This design was run with a modified .lib file in place of the original IHP SG13G2 PDK's. Gate delays, capacitances and power were changed (see the excerpt below), so these are not the results of the original IHP SG13G2. The PDK's .lef, .gds and wire RC files are unchanged.

## src/rtl/mem_arbiter.sv

```systemverilog
// mem_arbiter: serialises I-cache and D-cache line requests onto one memory port,
// preferring D while bounding how long a pending I request can be passed over.
module mem_arbiter #(
  parameter int ADDR_W       = 28,
  parameter int DATA_W       = 128,
  parameter int STARVE_LIMIT = 4
) (
  input  logic              i_clk,
  input  logic              rst_n,
  input  logic              i_mem_read,
  input  logic              i_mem_write,
  input  logic [ADDR_W-1:0] i_mem_addr,
  input  logic [DATA_W-1:0] i_mem_wdata,
  output logic [DATA_W-1:0] i_mem_rdata,
  output logic              i_mem_ready,
  input  logic              d_mem_read,
  input  logic              d_mem_write,
  input  logic [ADDR_W-1:0] d_mem_addr,
  input  logic [DATA_W-1:0] d_mem_wdata,
  output logic [DATA_W-1:0] d_mem_rdata,
  output logic              d_mem_ready,
  output logic              mem_read,
  output logic              mem_write,
  output logic [ADDR_W-1:0] mem_addr,
  output logic [DATA_W-1:0] mem_wdata,
  input  logic [DATA_W-1:0] mem_rdata,
  input  logic              mem_ready,
  output logic [1:0]        owner
);
  typedef enum logic [1:0] {IDLE, GRANT_I, GRANT_D, RELEASE} state_t;
  localparam logic [3:0] LIM = 4'(STARVE_LIMIT);
  state_t state_q, state_d;
  logic [3:0] starve_q, starve_d;
  logic rd_q, rd_d, wr_q, wr_d;
  logic [ADDR_W-1:0] addr_q, addr_d;
  logic [DATA_W-1:0] wdata_q, wdata_d, i_rdata_q, i_rdata_d, d_rdata_q, d_rdata_d;
  logic i_rdy_q, i_rdy_d, d_rdy_q, d_rdy_d;
  logic i_req, d_req, pick_i;
  always_comb begin
    i_req = i_mem_read | i_mem_write;
    d_req = d_mem_read | d_mem_write;
    pick_i = i_req & (~d_req | (starve_q == LIM));
    state_d = state_q;
    starve_d = starve_q;
    rd_d = rd_q;
    wr_d = wr_q;
    addr_d = addr_q;
    wdata_d = wdata_q;
    i_rdata_d = i_rdata_q;
    d_rdata_d = d_rdata_q;
    i_rdy_d = 1'b0;
    d_rdy_d = 1'b0;
    case (state_q)
      IDLE: if (i_req | d_req) begin
        state_d = pick_i ? GRANT_I : GRANT_D;
        wr_d = pick_i ? i_mem_write : d_mem_write;
        rd_d = pick_i ? i_mem_read & ~i_mem_write : d_mem_read & ~d_mem_write;
        addr_d = pick_i ? i_mem_addr : d_mem_addr;
        wdata_d = pick_i ? i_mem_wdata : d_mem_wdata;
        starve_d = pick_i ? 4'd0 : (i_req && starve_q != LIM) ? starve_q + 4'd1 : starve_q;
      end
      GRANT_I, GRANT_D: if (mem_ready) begin
        state_d = RELEASE;
        rd_d = 1'b0;
        wr_d = 1'b0;
        i_rdy_d = state_q == GRANT_I;
        d_rdy_d = state_q == GRANT_D;
        i_rdata_d = (rd_q && state_q == GRANT_I) ? mem_rdata : i_rdata_q;
        d_rdata_d = (rd_q && state_q == GRANT_D) ? mem_rdata : d_rdata_q;
      end
      default: state_d = IDLE;
    endcase
  end
  always_ff @(posedge i_clk) begin
    if (!rst_n) begin
      state_q <= IDLE;
      starve_q <= '0;
      rd_q <= 1'b0;
      wr_q <= 1'b0;
      addr_q <= '0;
      wdata_q <= '0;
      i_rdata_q <= '0;
      d_rdata_q <= '0;
      i_rdy_q <= 1'b0;
      d_rdy_q <= 1'b0;
    end else begin
      state_q <= state_d;
      starve_q <= starve_d;
      rd_q <= rd_d;
      wr_q <= wr_d;
      addr_q <= addr_d;
      wdata_q <= wdata_d;
      i_rdata_q <= i_rdata_d;
      d_rdata_q <= d_rdata_d;
      i_rdy_q <= i_rdy_d;
      d_rdy_q <= d_rdy_d;
    end
  end
  assign mem_read = rd_q;
  assign mem_write = wr_q;
  assign mem_addr = (rd_q | wr_q) ? addr_q : '0;
  assign mem_wdata = wr_q ? wdata_q : '0;
  assign i_mem_rdata = i_rdata_q;
  assign d_mem_rdata = d_rdata_q;
  assign i_mem_ready = i_rdy_q;
  assign d_mem_ready = d_rdy_q;
  assign owner = state_q == GRANT_I ? 2'b01 : state_q == GRANT_D ? 2'b10 : 2'b00;
endmodule

```

## config.mk

```make
export PLATFORM = ihp-sg13g2
export DESIGN_NAME = mem_arbiter
export DESIGN_NICKNAME = d
export VERILOG_FILES = /design/src/rtl/mem_arbiter.sv
export SDC_FILE = /design/constraint.sdc
export NUM_CORES = 1
export LEC_CHECK = 0
export BUFFER_PORTS_ARGS = -buffer_cell sg13g2_buf_4
export CORE_MARGIN = 25
export CORE_UTILIZATION = 45
export CTS_CLUSTER_DIAMETER = 30
export CTS_CLUSTER_SIZE = 8
export DETAILED_ROUTE_END_ITERATION = 12
export LIB_FILES = /design/modified/sg13g2_stdcell_typ_1p20V_25C.lib
export PLACE_DENSITY = 0.74
export SLEW_MARGIN = 30
export SYNTH_ARGS = -nofsm -noshare
export SYNTH_HDL_FRONTEND = slang
export SYNTH_SLANG_ARGS = --single-unit
```

## constraint.sdc

```tcl
create_clock -name i_clk -period 2 [get_ports i_clk]
set_input_delay 0.4 -clock i_clk [delete_from_list [all_inputs] [get_ports i_clk]]
set_output_delay 0.4 -clock i_clk [all_outputs]
set_load 0.05 [all_outputs]
```

## ihp-sg13g2_excerpts/config.mk

```make
# Excerpt of ihp-sg13g2/config.mk
# A value set with ?= is a default, which the design's own settings replace.
export DONT_USE_CELLS += \
sg13g2_lgcp_1 \
sg13g2_sighold \
sg13g2_slgcp_1 \
sg13g2_dfrbp_2
export IO_PLACER_V ?= Metal2
export IO_PLACER_H ?= Metal3
export MIN_ROUTING_LAYER    ?= Metal2
export MAX_ROUTING_LAYER    ?= Metal5
```

## ihp-sg13g2_excerpts/tech.lef

```lef
# Excerpt of ihp-sg13g2/lef/sg13g2_tech.lef
LAYER Metal1
  TYPE ROUTING ;
  DIRECTION HORIZONTAL ;
  PITCH 0.42 ;
  WIDTH 0.16 ;
END Metal1
LAYER Metal2
  TYPE ROUTING ;
  DIRECTION VERTICAL ;
  PITCH 0.48 ;
  WIDTH 0.20 ;
END Metal2
LAYER Metal3
  TYPE ROUTING ;
  DIRECTION HORIZONTAL ;
  PITCH 0.42 ;
  WIDTH 0.20 ;
END Metal3
LAYER Metal4
  TYPE ROUTING ;
  DIRECTION VERTICAL ;
  PITCH 0.48 ;
  WIDTH 0.20 ;
END Metal4
LAYER Metal5
  TYPE ROUTING ;
  DIRECTION HORIZONTAL ;
  PITCH 0.42 ;
  WIDTH 0.20 ;
END Metal5
# Excerpt of ihp-sg13g2/lef/sg13g2_stdcell.lef
SITE CoreSite
  CLASS CORE ;
  SIZE 0.48 BY 3.78 ;
END CoreSite
```

## ihp-sg13g2_excerpts/setRC.tcl

```tcl
# Excerpt of ihp-sg13g2/setRC.tcl
# kohm/um and pF/um, for estimates until the routed wires are extracted.
set_layer_rc -layer Metal2 -resistance 2.53519E-03 -capacitance 1.69121E-04
set_layer_rc -layer Metal3 -resistance 1.54329E-03 -capacitance 1.82832E-04
set_layer_rc -layer Metal4 -resistance 6.31424E-04 -capacitance 1.66454E-04
set_layer_rc -layer Metal5 -resistance 6.84051E-04 -capacitance 8.57431E-05
set_wire_rc -signal -resistance 2.07259E-03 -capacitance 1.73072E-04
set_wire_rc -clock -resistance 2.48603E-03 -capacitance 1.44812E-04
```

## ihp-sg13g2_excerpts/modified/cells.lib

```liberty
/* modified .lib: these are not the original PDK's values */
/* Excerpt of the modified library that the flow read. Cells: for some kinds of gate, the type with
   the most instances after synthesis of the first run. It also covers part of the worst setup path
   after synthesis of the first run. Some of that path's arcs have their delay table, with only the
   index points near the path's slews and loads. The other tables are samples, cut to their first
   index points. Other cells, attributes and tables are omitted. */
/* /design/modified/sg13g2_stdcell_typ_1p20V_25C.lib (modified) */
library (sg13g2_stdcell_typ_1p20V_25C) {
  delay_model : table_lookup;
  capacitive_load_unit (1,pf);
  leakage_power_unit : "1pW";
  time_unit : "1ns";
  voltage_unit : "1V";
  nom_voltage : 1.2;
  power_lut_template (POWER_7x7ds1) {
    variable_1 : input_transition_time;
    variable_2 : total_output_net_capacitance;
  }
  lu_table_template (TIMING_DELAY_7x7ds1) {
    variable_1 : input_net_transition;
    variable_2 : total_output_net_capacitance;
  }
  power_lut_template (passive_POWER_7x1ds1) {
    variable_1 : input_transition_time;
  }
  cell (sg13g2_a21oi_1) {
    area : 9.072;
    cell_leakage_power : 90.4368;
    pin (Y) {
      direction : "output";
      function : "!((A1*A2)+B1)";
      max_capacitance : 0.3;
      timing () {
        related_pin : "A1";
        timing_sense : negative_unate;
        timing_type : combinational;
        cell_rise (TIMING_DELAY_7x7ds1) {
          index_1 ("0.0186, 0.0966, 0.174");
          index_2 ("0.001, 0.0234");
          values ( \
            "0.0389355, 0.148323", \
            "0.0602977, 0.175264", \
            "0.0719914, 0.197915" \
          );
        }
      }
    }
    pin (A1) {
      direction : "input";
      capacitance : 0.00349615;
      rise_capacitance : 0.00346367;
      fall_capacitance : 0.00352863;
    }
    pin (A2) {
      direction : "input";
      capacitance : 0.00353741;
      rise_capacitance : 0.00359115;
      fall_capacitance : 0.00348367;
    }
    pin (B1) {
      direction : "input";
      capacitance : 0.00333882;
      rise_capacitance : 0.00342061;
      fall_capacitance : 0.00325704;
    }
  }
  cell (sg13g2_and2_1) {
    area : 9.072;
    cell_leakage_power : 136.234;
    pin (X) {
      direction : "output";
      function : "(A*B)";
      max_capacitance : 0.3;
      timing () {
        related_pin : "A";
        timing_sense : positive_unate;
        timing_type : combinational;
        cell_rise (TIMING_DELAY_7x7ds1) {
          index_1 ("0.0186, 0.0966, 0.174");
          index_2 ("0.001, 0.0234, 0.039");
          values ( \
            "0.0609937, 0.124275, 0.164482", \
            "0.0906082, 0.154785, 0.194922", \
            "0.110042, 0.174979, 0.215324" \
          );
        }
      }
      internal_power () {
        related_pin : "B";
        rise_power (POWER_7x7ds1) {
          index_1 ("0.0186, 0.0966, 0.174");
          index_2 ("0.001, 0.0234");
          values ( \
            "0.00874091, 0.0091911", \
            "0.00846514, 0.00886815", \
            "0.0084149, 0.00875084" \
          );
        }
      }
    }
    pin (A) {
      direction : "input";
      capacitance : 0.00330533;
      rise_capacitance : 0.00330768;
      fall_capacitance : 0.00330296;
    }
    pin (B) {
      direction : "input";
      capacitance : 0.00329696;
      rise_capacitance : 0.00336635;
      fall_capacitance : 0.00322756;
    }
  }
  cell (sg13g2_buf_1) {
    area : 7.2576;
    pin (X) {
      direction : "output";
      function : "A";
      max_capacitance : 0.3;
      timing () {
        related_pin : "A";
        timing_sense : positive_unate;
        timing_type : combinational;
        cell_rise (TIMING_DELAY_7x7ds1) {
          index_1 ("0.0966, 0.174, 0.3294");
          index_2 ("0.001, 0.0234, 0.039");
          values ( \
            "0.0713579, 0.128336, 0.165872", \
            "0.0892577, 0.14687, 0.184335", \
            "0.114301, 0.174325, 0.21172" \
          );
        }
        cell_fall (TIMING_DELAY_7x7ds1) {
          index_1 ("0.0186, 0.0966");
          index_2 ("0.0234, 0.039");
          values ( \
            "0.0927863, 0.122786", \
            "0.122237, 0.152293" \
          );
        }
      }
    }
    pin (A) {
      direction : "input";
      capacitance : 0.0026029;
      rise_capacitance : 0.00263664;
      fall_capacitance : 0.00256916;
    }
  }
  cell (sg13g2_buf_2) {
    area : 9.072;
    cell_leakage_power : 203.33;
    pin (X) {
      direction : "output";
      function : "A";
      max_capacitance : 0.6;
    }
    pin (A) {
      direction : "input";
      capacitance : 0.00301215;
      rise_capacitance : 0.00306245;
      fall_capacitance : 0.00296185;
    }
  }
  cell (sg13g2_dfrbpq_1) {
    area : 48.9888;
    cell_leakage_power : 490.095;
    pin (Q) {
      direction : "output";
      function : "IQ";
      max_capacitance : 0.3;
      timing () {
        related_pin : "CLK";
        timing_sense : non_unate;
        timing_type : rising_edge;
        cell_rise (TIMING_DELAY_7x7ds1) {
          index_1 ("0.0186, 0.0966");
          index_2 ("0.039, 0.0648, 0.108");
          values ( \
            "0.225141, 0.286231, 0.387841", \
            "0.257664, 0.318449, 0.420127" \
          );
        }
      }
    }
    pin (CLK) {
      direction : "input";
      capacitance : 0.00243732;
      rise_capacitance : 0.00261303;
      fall_capacitance : 0.00223232;
      internal_power () {
        rise_power (passive_POWER_7x1ds1) {
          index_1 ("0.0186, 0.0966");
          values ( \
            "0.0184482, 0.017803" \
          );
        }
      }
    }
    pin (D) {
      direction : "input";
      capacitance : 0.00124927;
      rise_capacitance : 0.00124039;
      fall_capacitance : 0.00125815;
    }
    pin (RESET_B) {
      direction : "input";
      capacitance : 0.00447626;
      rise_capacitance : 0.004485;
      fall_capacitance : 0.00446897;
    }
    ff (IQ,IQN) {
      clear : "RESET_B'";
      clocked_on : "CLK";
      next_state : "D";
    }
  }
  cell (sg13g2_inv_1) {
    area : 5.4432;
    cell_leakage_power : 52.2927;
    pin (Y) {
      direction : "output";
      function : "!(A)";
      max_capacitance : 0.3;
      timing () {
        related_pin : "A";
        timing_sense : negative_unate;
        timing_type : combinational;
        cell_rise (TIMING_DELAY_7x7ds1) {
          index_1 ("0.0186, 0.0966, 0.174");
          index_2 ("0.001, 0.0234, 0.039");
          values ( \
            "0.0176856, 0.0730113, 0.110198", \
            "0.0342567, 0.109546, 0.148214", \
            "0.042535, 0.138486, 0.181664" \
          );
        }
      }
    }
    pin (A) {
      direction : "input";
      capacitance : 0.00352696;
      rise_capacitance : 0.00359062;
      fall_capacitance : 0.00346332;
    }
  }
  cell (sg13g2_nand2_1) {
    area : 7.2576;
    cell_leakage_power : 95.8698;
    pin (Y) {
      direction : "output";
      function : "!(A*B)";
      max_capacitance : 0.3;
      timing () {
        related_pin : "A";
        timing_sense : negative_unate;
        timing_type : combinational;
        cell_rise (TIMING_DELAY_7x7ds1) {
          index_1 ("0.0186, 0.0966, 0.174");
          index_2 ("0.001, 0.0234");
          values ( \
            "0.0286247, 0.109444", \
            "0.0550691, 0.163186", \
            "0.0682659, 0.205768" \
          );
        }
      }
    }
    pin (A) {
      direction : "input";
      capacitance : 0.00279935;
      rise_capacitance : 0.00283981;
      fall_capacitance : 0.00275889;
    }
    pin (B) {
      direction : "input";
      capacitance : 0.00288878;
      rise_capacitance : 0.00300315;
      fall_capacitance : 0.00277439;
    }
  }
  cell (sg13g2_nor2_1) {
    area : 7.2576;
    pin (Y) {
      direction : "output";
      function : "!(A+B)";
      max_capacitance : 0.3;
      timing () {
        related_pin : "A";
        timing_sense : negative_unate;
        timing_type : combinational;
        cell_fall (TIMING_DELAY_7x7ds1) {
          index_1 ("0.0186, 0.0966");
          index_2 ("0.001, 0.0234");
          values ( \
            "0.0236382, 0.0720599", \
            "0.0483505, 0.115852" \
          );
        }
      }
    }
    pin (A) {
      direction : "input";
      capacitance : 0.00273661;
      rise_capacitance : 0.00271096;
      fall_capacitance : 0.00276226;
    }
    pin (B) {
      direction : "input";
      capacitance : 0.00262715;
      rise_capacitance : 0.00269349;
      fall_capacitance : 0.00256081;
    }
  }
  cell (sg13g2_nor2b_1) {
    area : 9.072;
    cell_leakage_power : 79.4574;
    pin (Y) {
      direction : "output";
      function : "!(A+!B_N)";
      max_capacitance : 0.3;
      timing () {
        related_pin : "A";
        timing_sense : negative_unate;
        timing_type : combinational;
        cell_rise (TIMING_DELAY_7x7ds1) {
          index_1 ("0.0186, 0.0966, 0.174");
          index_2 ("0.0234, 0.039, 0.0648, 0.108");
          values ( \
            "0.158003, 0.242761, 0.382212, 0.615743", \
            "0.191158, 0.276024, 0.416005, 0.649951", \
            "0.222594, 0.308798, 0.448384, 0.682228" \
          );
        }
      }
    }
    pin (A) {
      direction : "input";
      capacitance : 0.00263113;
      rise_capacitance : 0.00269764;
      fall_capacitance : 0.00256462;
    }
    pin (B_N) {
      direction : "input";
      capacitance : 0.00203934;
      rise_capacitance : 0.00206652;
      fall_capacitance : 0.00201217;
    }
  }
  cell (sg13g2_o21ai_1) {
    area : 9.072;
    cell_leakage_power : 119.042;
    pin (Y) {
      direction : "output";
      function : "!((A1+A2)*B1)";
      max_capacitance : 0.3;
      timing () {
        related_pin : "A1";
        timing_sense : negative_unate;
        timing_type : combinational;
        cell_rise (TIMING_DELAY_7x7ds1) {
          index_1 ("0.0186, 0.0966");
          index_2 ("0.001, 0.0234, 0.039");
          values ( \
            "0.0621626, 0.207973, 0.307815", \
            "0.0886739, 0.23811, 0.338215" \
          );
        }
      }
      internal_power () {
        related_pin : "B1";
        rise_power (POWER_7x7ds1) {
          index_1 ("0.0186, 0.0966, 0.174");
          index_2 ("0.001, 0.0234, 0.039");
          values ( \
            "0.00188149, 0.00245205, 0.00244358", \
            "0.0017111, 0.00218983, 0.00223313", \
            "0.00187584, 0.00202912, 0.00218061" \
          );
        }
      }
    }
    pin (A1) {
      direction : "input";
      capacitance : 0.0030344;
      rise_capacitance : 0.00311776;
      fall_capacitance : 0.00295103;
    }
    pin (A2) {
      direction : "input";
      capacitance : 0.00300654;
      rise_capacitance : 0.00317479;
      fall_capacitance : 0.00283829;
    }
    pin (B1) {
      direction : "input";
      capacitance : 0.00288867;
      rise_capacitance : 0.00296966;
      fall_capacitance : 0.00280768;
    }
  }
  cell (sg13g2_or2_1) {
    area : 9.072;
    cell_leakage_power : 105.703;
    pin (X) {
      direction : "output";
      function : "(A+B)";
      max_capacitance : 0.3;
      timing () {
        related_pin : "A";
        timing_sense : positive_unate;
        timing_type : combinational;
        cell_rise (TIMING_DELAY_7x7ds1) {
          index_1 ("0.0186, 0.0966, 0.174");
          index_2 ("0.001, 0.0234, 0.039");
          values ( \
            "0.0383294, 0.0831919, 0.112726", \
            "0.0636007, 0.108819, 0.13839", \
            "0.079898, 0.125708, 0.15525" \
          );
        }
      }
    }
    pin (A) {
      direction : "input";
      capacitance : 0.00313531;
      rise_capacitance : 0.00312331;
      fall_capacitance : 0.0031473;
    }
    pin (B) {
      direction : "input";
      capacitance : 0.00291734;
      rise_capacitance : 0.00298318;
      fall_capacitance : 0.00285149;
    }
  }
  cell (sg13g2_tiehi) {
    area : 7.2576;
    cell_leakage_power : 37.743;
    pin (L_HI) {
      direction : "output";
      function : "1";
    }
  }
}
```

The following results are with the modified .lib, not the original.
# Use of the excerpt's cells after synthesis of the first run
synth_cell_usage:
  columns: ["cell", "count", "total_area_um2"]
  rows:
  - ["and2_1", 596, 5406.9]
  - ["dfrbpq_1", 422, 20673.3]
  - ["o21ai_1", 418, 3792.1]
  - ["nand2_1", 416, 3019.2]
  - ["a21oi_1", 262, 2376.9]
  - ["buf_2", 109, 988.8]
  - ["buf_1", 65, 471.7]
  - ["nor2b_1", 29, 263.1]
  - ["nor2_1", 10, 72.6]
  - ["inv_1", 6, 32.7]
  - ["or2_1", 5, 45.4]
  - ["tiehi", 1, 7.3]
  - ["types not in the excerpt (15)", 281, 4724.7]
  - ["total", 2620, 41874.5]

# Cell delays on the worst setup path before layout of the first run
# No wires, ideal clock.
synth_path_start:
  kind: "reg2out"
  launch_clock_arrival_ns: 0.0000
synth_path_arcs:
  columns: ["cell", "arc", "edges", "input_transition_ns", "fanout", "output_load_pF", "cell_delay_ns"]
  rows:
  - ["dfrbpq_1", "CLK -> Q", "rise -> rise", 0.0000, 2, 0.0526, 0.2497]
  - ["buf_1", "A -> X", "rise -> rise", 0.1872, 4, 0.0106, 0.1162]
  - ["nor2_1", "A -> Y", "rise -> fall", 0.0496, 1, 0.0026, 0.0374]
  - ["buf_1", "A -> X", "fall -> fall", 0.0446, 10, 0.0257, 0.1069]
  - ["buf_1", "A -> X", "fall -> fall", 0.0746, 10, 0.0256, 0.1182]
  - ["nor2b_1", "A -> Y", "fall -> rise", 0.0747, 1, 0.0500, 0.3263]
synth_capture:
  t_arrival_ns: 0.9548
  required_ns: 1.6000
  slack_ns: 0.6452

The following results are with the modified .lib, not the original.
==> summary.txt, run 1 <==
Timing
  – Final min period: 1.865 ns
  – Max-fanout violation count: 1
  – Final Max Tran Viols: 0
  – Worst Clk Skew: 0.02999 ns
  – Fmax: 0.5361 GHz
  – Final hold vios: 0
  – Relative slew slack: 81.94%
  – RSZ-0062 raised after global routing: no
  – Final Setup Violations: 0
  – Setup TNS: 0 ns
  – Post-route clock period utilization: 93.26%
  – Worst-margin pin slew: 0.4528 ns

Drt
  – DRT iter0 DRCs: 1,748
  – DR vias/cell: 5.700
  – TritonRoute pass-1 iters: 5
  – DRT Wirelength: 154,900 um
  – Detailed-route wire length per cell: 36.19 um
  – ANT nets after route: 0
  – # DRC: 0
  – Vias: 24,410

Final layout
  – # diodes: 0
  – Layout cell share with drive strength beyond 1: 26.51%
  – Syn-to-layout area delta: 57.16%
  – Core Util, Final: 71.51%
  – Post-route cell area: 65,810 um^2
  – Final nets: 4,661

Synthesis
  – Top cells by count, synth: and2_1, dfrbpq_1, o21ai_1
  – Seq/Total Area, Yosys: 49.37%
  – Xor/xnor share of the synthesized area: 0%
  – Yosys warns: 1
  – Mux cell area share after synthesis: 0%
  – Syn_area_per_cell: 15.98 um^2
  – Post-synth top area cell: dfrbpq_1
  – Post-synthesis simple-gate area fraction: 21.55%
  – Syn Inst Count: 2,620
  – Top post-synthesis cells by area: dfrbpq_1, and2_1, o21ai_1
  – Compound-Gate Fraction of Synth Area: 20.36%
  – Most common cell in the netlist: and2_1
  – Flop and latch count out of synthesis: 422
  – Main combinational cell family by area after synthesis: simple AND/OR/NAND/NOR gates
  – Synthesized area: 41,870 um^2
  – Library cells used by synthesis: 27
  – Synth Flop Type: dfrbpq_1
  – Synth top area share: 49.37%

Pwr
  – Switching share of power: 11.91%
  – Pwr per Cell Area: 808.0 nW/um^2
  – Gate power share: 6.3%
  – Maximum vdd drop: 52.55 mV
  – Static leakage: 1912 nW
  – Seq pwr share: 37.9%
  – Clock power frac: 55.8%
  – Internal power: 46.84 mW
  – Sw Pwr: 6.331 mW

Placement
  – Placed Instance Area: 57,040 um^2
  – Final HPWL DP: 129,400 um
  – GP Congestion: 0.6794
  – PortBufs: 864

Die
  – Die Height: 355.1 um
  – Core region area: 92,030 um^2
  – Full die area: 126,100 um^2
  – DIE WIDTH: 355.1 um
  – Tap cell count: 0
  – Starting Density: 45.50%
  – FP Rows: 80
  – I/O pins: 865

Clock network
  – CTS Hold Bufs: 0
  – Root Buffer Master: buf_16
  – CTS tree: built
  – Clock sink count: 422
  – Worst-path clk slew: 0.02 ns
  – Clk buf depth: 4
  – Clock latency on the worst-skew pair: 0.36 ns
  – CTS Buf Count: 177
  – H-Tree Depth: 5

Setup path
  – Worst setup EP type: output port
  – Worst path bufs/invs: 5
  – Worst Path Arrival: 1.47 ns
  – Setup CP Type: reg -> out
  – CP required: 1.60 ns
  – CP delay by family, top: buffers and inverters
  – Startpoint Class: flop
  – Most used cell, CP: buf_1
  – Largest stage delay on the critical path: 0.20 ns
  – CP Cell Sequence: buf_2 -> buf_1 -> buf_1 -> buf_1 -> and2_1 -> buf_4
  – Crit-path slowest cell: dfrbpq_1
  – Crit path max fanout: 8

Global routing
  – Vias in the first global route: 25,740
  – GRT Util Overall: 15.60%
  – Largest net degree at the start of global routing: 17
  – Initial antenna violation count: 0
  – First-pass GRT wire length: 216,400 um
  – Grt ovf: 0

Job
  – Max-cap viol count: 0

Run status
  – Failing checks: fanout limit
  – Status: finished with violations

Min path
  – Worst Hold Class: in -> reg
==> repair_timing <==
action | 4_1_cts | 5_1_grt
setup buffers | 0 | 0
resized for setup | 0 | 2
setup endpoints to repair | 0 | 11
==> final cells by class <==
type	instances	area (um^2)
sequential	422	20670
multi-input combinational	1919	17550
inverter	6	32.66
clock inverter	14	101.6
timing repair buffer	1266	15730
clock buffer	233	8662
fill	4095	26210
tie	422	3063
==> final timing paths <==
check	startpoint	end	slack, ns	depth (start not counted)
worst min register to register	addr_q[10]$_SDFFE_PN0P_	addr_q[10]$_SDFFE_PN0P_	0.25	2
worst min-delay path	mem_rdata[38]	d_mem_rdata[38]$_SDFFE_PN0P_	0.21	3
worst max-delay path	mem_write$_SDFFE_PN0P_	mem_wdata[22]	0.13	6
worst max register to register	state_q[0]$_SDFFE_PN0P_	d_mem_rdata[83]$_SDFFE_PN0P_	0.42	8
==> sequential cells by signal (all words and copies together) (netlist names) <==
register	flops
mem_read	1
state_q	2
wdata_q	128
d_mem_rdata	128
addr_q	28
starve_q	4
mem_write	1
d_mem_ready	1
i_mem_rdata	128
i_mem_ready	1
==> cells by family after synthesis <==
kind of cell,count (synthesis)
buffers and inverters,278
flip-flops,422
other,1
AO/OA/AOI/OAI,843
AND/OR/NAND/NOR,1076
==> routing by layer <==
layer	track usage [%]	wire length, um
Metal4	0.3462	4432
Metal5	0.3443	1114
Metal2	30.31	63470
Metal3	31.09	85930
==> through the flow <==
| stage | instances | hold slack, ns | total power [mW] | setup slack [ns] |
|---|---|---|---|---|
| 2_1_floorplan | 3041 | 0.2332 | 21.92 | 0.6452 |
| 3_3_place_gp | 4035 | 0.2446 | 23.46 | 0.3745 |
| 3_5_place_dp | 4035 | 0.2469 | 23.49 | 0.3374 |
| 4_1_cts | 4282 | 0.1430 | 53.11 | 0.02637 |
| 5_1_grt | 4282 | 0.1002 | 53.87 | 0.02314 |
| 6_report | 4282 | 0.2059 | 53.17 | 0.1348 |
==> power by group through the flow <==
| stage | Combinational [mW] | Sequential, mW | Clock, mW |
|---|---|---|---|
| floorplan | 1.66 | 20.3 | 0 |
| global placement | 3.24 | 20.2 | 0 |
| detailed placement | 3.26 | 20.2 | 0 |
| CTS | 3.29 | 20.1 | 29.7 |
| global route | 3.52 | 20.2 | 30.2 |
| finish | 3.34 | 20.1 | 29.7 |
==> tightest hold or removal path, stage by stage <==
cell and delay (ns):
buf_4 0.05, nand2_1 0.04, a21oi_1 0.04
==> cell usage in the layout, fill, tap and decap left out <==
cell type  synthesis  routed
a21o_1             2       2
a21oi_1          262     262
a221oi_1         160     160
a22oi_1            1       1
and2_1           596     596
and3_1             2       2
buf_1             65     381
buf_16            13     177
buf_2            109      28
buf_4             49     903
buf_8             36      10
dfrbpq_1         422     422
inv_1              6       6
inv_2              0      14
nand2_1          416     416
nand2b_1           5       5
nand2b_2           1       1
nand3_1            4       4
nand3b_1           1       1
nor2_1            10      10
nor2_2             2       2
nor2b_1           29      29
nor3_1             1       1
nor4_1             2       2
o21ai_1          418     418
or2_1              5       5
or4_1              2       2
tiehi              1     422
Note: power is estimated with default switching activity, not from simulation.
==> run 2, diff against run 1 <==
--- a/config.mk
+++ b/config.mk
@@ -7,12 +7,11 @@
 export LEC_CHECK = 0
 export BUFFER_PORTS_ARGS = -buffer_cell sg13g2_buf_4
 export CORE_MARGIN = 25
-export CORE_UTILIZATION = 45
+export CORE_UTILIZATION = 29
 export CTS_CLUSTER_DIAMETER = 30
 export CTS_CLUSTER_SIZE = 8
 export DETAILED_ROUTE_END_ITERATION = 12
 export LIB_FILES = /design/modified/sg13g2_stdcell_typ_1p20V_25C.lib
-export PLACE_DENSITY = 0.74
 export SLEW_MARGIN = 30
 export SYNTH_ARGS = -nofsm -noshare
 export SYNTH_HDL_FRONTEND = slang
==> constraint.sdc (replaced) <==
create_clock -name i_clk -period 1.81 [get_ports i_clk]
set_input_delay 0.362 -clock i_clk [delete_from_list [all_inputs] [get_ports i_clk]]
set_output_delay 0.362 -clock i_clk [all_outputs]
set_load 0.05 [all_outputs]
The following results are with the modified .lib, not the original.
==> run 2 against run 1 <==
Net effect: the flow still finishes with violations (fanout limit); final area up 2.5%; first-iteration DRC count shrank 17%; critical path depth decreased by 1; clock power grew 27%; die area up 47%.
==> summary.txt, run 2 (synthesis gave the netlist of run 1 again) <==
Setup path
  – Worst setup EP type: output port
  – Worst path bufs/invs: 4 (-1)
  – CP required: 1.45 ns (-0.15 ns)
  – Setup CP Type: reg -> out
  – Largest stage delay on the critical path: 0.18 ns (-0.02 ns)
  – Most used cell, CP: buf_1
  – Worst Path Arrival: 1.28 ns (-0.19 ns)
  – Crit path max fanout: 7 (-1)
  – Crit-path slowest cell: buf_1
  – CP delay by family, top: buffers and inverters
  – CP Cell Sequence: buf_1 -> nand2b_1 -> buf_1 -> inv_1 -> buf_4
  – Startpoint Class: flop

Die
  – Full die area: 184,900 um^2 (+47%)
  – Starting Density: 29.21% (-16 points)
  – DIE WIDTH: 430.0 um (+21%)
  – I/O pins: 865 (unchanged)
  – Die Height: 430.0 um (+21%)
  – Core region area: 143,300 um^2 (+56%)
  – Tap cell count: 0 (unchanged)
  – FP Rows: 100 (+25%)

Clock network
  – CTS Buf Count: 189 (+6.8%)
  – Worst-path clk slew: 0.02 ns (about the same)
  – Clk buf depth: 4 (unchanged)
  – CTS tree: built
  – Clock latency on the worst-skew pair: 0.36 ns (about the same)
  – Clock sink count: 422 (unchanged)
  – Root Buffer Master: buf_16
  – H-Tree Depth: 5 (unchanged)

Final layout
  – Post-Layout Cell Count: 4,354 (+1.7%)
  – Commonest non-fill, non-tap cell in the layout: buf_4
  – Final nets: 4,696 (+0.75%)
  – Syn-to-layout area delta: 61.06%
  – # fillers: 8,297 (+100%)
  – # diodes: 0 (unchanged)
  – Post-route cell area: 67,440 um^2 (+2.5%)
  – Commonest non-fill, non-tap cells in the layout: buf_4, and2_1, tiehi, dfrbpq_1, o21ai_1
  – Layout cell share with drive strength beyond 1: 27.38% (+0.87 points)

Pwr
  – Power Total: 63.54 mW (+20%)
  – Pwr per Cell Area: 942.2 nW/um^2 (+17%)
  – Static leakage: 3940 nW (+110%)
  – Maximum vdd drop: 34.68 mV (-34%)

Timing
  – Final hold vios: 0 (unchanged)
  – Setup TNS: 0 ns (unchanged)
  – Fmax: 0.6109 GHz
  – Post-route clock period utilization: 90.44%
  – Final min period: 1.637 ns
  – Worst-margin pin slew: 0.3250 ns (-0.1279 ns)
  – Relative slew slack: 87.04% (+5.1 points)
  – Final Max Tran Viols: 0 (unchanged)
  – Worst Clk Skew: 0.02171 ns (-0.008280 ns)
  – Final Setup Violations: 0 (unchanged)
  – Fin Hold WS: 0.1683 ns (-0.03758 ns)
  – RSZ-0062 raised after global routing: no
  – Max-fanout violation count: 1 (unchanged)

Min path
  – Worst Hold Class: in -> reg

Drt
  – DRT Wirelength: 150,100 um (-3.1%)
  – # DRC: 0 (unchanged)
  – DR vias/cell: 5.652 (-0.84%)
  – Vias: 24,610 (+0.83%)
  – WL Metal2: 80,470 um (+27%)
  – Detailed-route wire length per cell: 34.47 um (-4.7%)
  – Metal3 Wirelength: 63,500 um (-26%)
  – ANT nets after route: 0 (unchanged)
  – TritonRoute pass-1 iters: 5 (unchanged)
  – DR top layer: Metal5
  – DRT iter0 DRCs: 1,453 (-17%)
  – Metal4 WL: 6073 um (+37%)

Run status
  – Failing checks: fanout limit
  – Status: finished with violations

Global routing
  – Largest net degree at the start of global routing: 17 (unchanged)
  – First-pass GRT wire length: 208,600 um (-3.6%)
  – GRT Util Overall: 10.16% (-5.4 points)
  – Grt ovf: 0 (unchanged)
  – Initial antenna violation count: 0 (unchanged)
  – Vias in the first global route: 25,030 (-2.8%)

Placement
  – PortBufs: 864 (unchanged)
  – Final HPWL DP: 125,300 um (-3.2%)
  – Placed insts: 4,056 (+0.52%)
  – GP Congestion: 0.6433 (-5.3%)
  – Placed Instance Area: 57,240 um^2 (+0.34%)

Job
  – Max-cap viol count: 0 (unchanged)
-- run 2: area by class of cell --
type	count	area, um^2	share of cell area (%)
clock buffers	282	10070	14.94
clock inverters	14	101.6	0.1507
inverters	6	32.66	0.04842
multi-input cells	1919	17550	26.03
flip-flops and latches	422	20680	30.66
tie cells	422	3063	4.541
repair buffers	1289	15940	23.64
-- run 2: power breakdown --
group	switching (mW)	total [mW]	internal [mW]
clock	5.58	37.6	32.0
sequential	0.154	22.2	22.1
combinational	1.71	3.67	1.96
total	7.44	63.5	56.1
-- run 2: metrics by stage --
stage | setup WS [ns] | utilization, %
finish | 0.1730 | 47.05
global route | 0.009233 | 47.05
CTS | 0.02192 | 47.04
detailed placement | 0.2403 | 39.93
global placement | 0.2834 | 39.93
floorplan | 0.4932 | -
-- run 2: what timing repair did --
| action | 4_1_cts | 5_1_grt |
|---|---|---|
| hold buffers | 0 | 0 |
| gates resized for setup | 5 | 2 |
| setup buffers | 0 | 2 |
| gates cloned | 0 | 0 |
| endpoints found under the setup margin | 19 | 73 |
| pin swaps | 0 | 1 |
-- run 2: worst paths after layout --
path | slack (ns) | depth (start not counted) | endpoint | startpoint
hold / removal | 0.17 | 3 | i_mem_rdata[107]$_SDFFE_PN0P_ | mem_rdata[107]
hold reg to reg | 0.25 | 2 | addr_q[10]$_SDFFE_PN0P_ | addr_q[10]$_SDFFE_PN0P_
setup reg to reg | 0.35 | 8 | i_mem_rdata[53]$_SDFFE_PN0P_ | state_q[0]$_SDFFE_PN0P_
setup / recovery | 0.17 | 5 | owner[0] | state_q[0]$_SDFFE_PN0P_
-- run 2: tightest hold or removal path: cells and delay by family --
family | cells | cell delay, ns
AO/OA/AOI/OAI | 1 | 0.04
buffers and inverters | 1 | 0.05
AND/OR/NAND/NOR | 1 | 0.04
-- run 2: metal layers --
metal | track usage, % | up-vias
Metal1 | - | 12240
Metal2 | 25.78 | 11600
Metal3 | 15.52 | 762
Metal4 | 0.3481 | 8
Metal5 | 0 | -
==> run 3, diff against run 2 <==
--- a/config.mk
+++ b/config.mk
@@ -6,12 +6,15 @@
 export NUM_CORES = 1
 export LEC_CHECK = 0
 export BUFFER_PORTS_ARGS = -buffer_cell sg13g2_buf_4
+export CELL_PAD_IN_SITES_DETAIL_PLACEMENT = 1
+export CELL_PAD_IN_SITES_GLOBAL_PLACEMENT = 1
 export CORE_MARGIN = 25
 export CORE_UTILIZATION = 29
 export CTS_CLUSTER_DIAMETER = 30
 export CTS_CLUSTER_SIZE = 8
 export DETAILED_ROUTE_END_ITERATION = 12
 export LIB_FILES = /design/modified/sg13g2_stdcell_typ_1p20V_25C.lib
+export PLACE_DENSITY_LB_ADDON = 0.1
 export SLEW_MARGIN = 30
 export SYNTH_ARGS = -nofsm -noshare
 export SYNTH_HDL_FRONTEND = slang
The following results are with the modified .lib, not the original.
==> run 3 against run 2 <==
Net effect: the run still ends with fanout limit unresolved; die area stayed put; clock power rose by 2%; flip-flop and latch count unchanged; critical path type unchanged; largest power group unchanged.
==> summary.txt, run 3 (synthesis gave the netlist of run 1 again) <==
Placement
  – PortBufs: 864 (unchanged)
  – Pre-CTS setup slack: 0.1795 ns (-0.06074 ns)
  – Placed Instance Area: 57,080 um^2 (-0.28%)
  – GP Congestion: 0.6233 (-3.1%)
  – Final HPWL DP: 135,900 um (+8.5%)
  – Placed insts: 4,045 (-0.27%)

Global routing
  – Initial antenna violation count: 1 (+1)
  – Largest net degree at the start of global routing: 17 (unchanged)
  – First-pass GRT wire length: 223,700 um (+7.3%)
  – GRT Util Overall: 10.93% (+0.77 points)
  – Grt ovf: 0 (unchanged)
  – Vias in the first global route: 26,110 (+4.3%)

Final layout
  – Layout cell share with drive strength beyond 1: 26.67% (-0.70 points)
  – # fillers: 9,695 (+17%)
  – Commonest non-fill, non-tap cell in the layout: buf_4
  – Post-route cell area: 68,240 um^2 (+1.2%)
  – Syn-to-layout area delta: 62.96%
  – Post-Layout Cell Count: 4,390 (+0.83%)
  – Commonest non-fill, non-tap cells in the layout: buf_4, and2_1, dfrbpq_1, tiehi, o21ai_1
  – Final nets: 4,738 (+0.89%)
  – Core Util, Final: 47.61% (+0.56 points)
  – # diodes: 0 (unchanged)

Timing
  – Worst-margin pin slew: 0.3704 ns (+0.04547 ns)
  – Final Setup Violations: 0 (unchanged)
  – Final min period: 1.643 ns (+0.005713 ns)
  – Setup slack after layout: 0.1673 ns (-0.005713 ns)
  – Fin Hold WS: 0.1733 ns (+0.005029 ns)
  – Worst Clk Skew: 0.04623 ns (+0.02451 ns)
  – Final hold vios: 0 (unchanged)
  – Final Max Tran Viols: 0 (unchanged)
  – RSZ-0062 raised after global routing: no
  – Post-route clock period utilization: 90.76% (+0.32 points)
  – Max-fanout violation count: 1 (unchanged)
  – Fmax: 0.6087 GHz (-0.35%)
  – Relative slew slack: 85.23% (-1.8 points)
  – Setup TNS: 0 ns (unchanged)

Run status
  – Failing checks: fanout limit
  – Status: finished with violations

Drt
  – Detailed-route wire length per cell: 36.65 um (+6.3%)
  – DRT Wirelength: 160,900 um (+7.2%)
  – # DRC: 0 (unchanged)
  – TritonRoute pass-1 iters: 5 (unchanged)
  – DR vias/cell: 5.480 (-3.1%)
  – ANT nets after route: 0 (unchanged)
  – Vias: 24,060 (-2.3%)
  – DRT iter0 DRCs: 1,406 (-3.2%)

Clock network
  – Root Buffer Master: buf_16
  – Clock sink count: 422 (unchanged)
  – # Post-CTS Setup Buffers: 0 (unchanged)
  – CTS Buf Count: 200 (+5.8%)
  – Clock latency on the worst-skew pair: 0.38 ns (+0.02 ns)
  – Clk buf depth: 4 (unchanged)
  – Worst-path clk slew: 0.02 ns (about the same)
  – CTS tree: built
  – H-Tree Depth: 5 (unchanged)

Die
  – Full die area: 184,900 um^2 (unchanged)
  – I/O pins: 865 (unchanged)
  – Core region area: 143,300 um^2 (unchanged)
  – FP Rows: 100 (unchanged)
  – DIE WIDTH: 430.0 um (unchanged)
  – Die Height: 430.0 um (unchanged)
  – Starting Density: 29.21% (unchanged)
  – Tap cell count: 0 (unchanged)

Setup path
  – Worst reg-to-reg path cell count: 7 (-1)
  – Worst Path Arrival: 1.28 ns (about the same)
  – CP required: 1.45 ns (about the same)
  – CP endpoint: mem_wdata[112]
  – Reg-to-Reg End: i_mem_rdata[25]$_SDFFE_PN0P_
  – Worst R2R Start: state_q[1]$_SDFFE_PN0P_
  – Crit path max fanout: 8 (+1)
  – Setup CP Type: reg -> out
  – Worst setup EP type: output port
  – Startpoint Class: flop
  – Crit path from: mem_write$_SDFFE_PN0P_
  – Reg-to-reg setup timing slack: 0.28 ns (-0.07 ns)

Pwr
  – Static leakage: 3661 nW (-7.1%)
  – Pwr per Cell Area: 946.5 nW/um^2 (+0.46%)
  – Maximum vdd drop: 22.09 mV (-36%)
  – Power Total: 64.59 mW (+1.6%)

Job
  – Max-cap viol count: 0 (unchanged)

Min path
  – Worst Hold Class: in -> reg
-- run 3: metal layers --
metal,track usage [%],vias to the layer above,wire length (um)
Metal1,-,12340,-
Metal3,18.15,355,74340
Metal5,0.1488,-,612
Metal4,0.3165,12,3202
Metal2,25.80,11350,82750
-- run 3: power by group --
part / switching [mW] / total (mW) / internal [mW]
Sequential: 0.158 / 22.3 / 22.1
Clock: 5.70 / 38.5 / 32.8
Combinational: 1.76 / 3.79 / 2.04
Total: 7.61 / 64.6 / 57.0
-- run 3: layout make-up --
type | count | area (um^2) | share of cell area [%]
tie cells | 422 | 3063 | 4.488
clock inverters | 8 | 58.06 | 0.08508
repair buffers | 1320 | 16500 | 24.18
clock buffers | 293 | 10350 | 15.17
flip-flops and latches | 422 | 20670 | 30.30
multi-input cells | 1919 | 17560 | 25.73
inverters | 6 | 32.66 | 0.04786
-- run 3: repair_timing --
| item | in CTS | in global routing |
|---|---|---|
| setup endpoints to repair | 17 | 54 |
| pin swaps | 0 | 0 |
| resized for setup | 3 | 8 |
| hold buffers | 0 | 44 |
| hold endpoints to repair | 0 | 69 |
-- run 3: worst max-delay path, stage by stage, from the launching register on --
cell,delay [ns]
dfrbpq_1,0.21
buf_2,0.13
buf_1,0.12
buf_1,0.19
and2_1,0.17
buf_4,0.13
-- run 3: worst min path at each step --
stage                                       start                             to  slack [ns]  cells past startpoint
after floorplan            addr_q[0]$_SDFFE_PN0P_         addr_q[0]$_SDFFE_PN0P_        0.23                      2
after global placement     addr_q[2]$_SDFFE_PN0P_         addr_q[2]$_SDFFE_PN0P_        0.24                      2
after detailed placement  addr_q[24]$_SDFFE_PN0P_        addr_q[24]$_SDFFE_PN0P_        0.25                      2
after CTS                           mem_rdata[98]   d_mem_rdata[98]$_SDFFE_PN0P_        0.04                      3
after global routing               mem_rdata[115]  i_mem_rdata[115]$_SDFFE_PN0P_       0.001                      3
final                               mem_rdata[92]   d_mem_rdata[92]$_SDFFE_PN0P_        0.17                      3
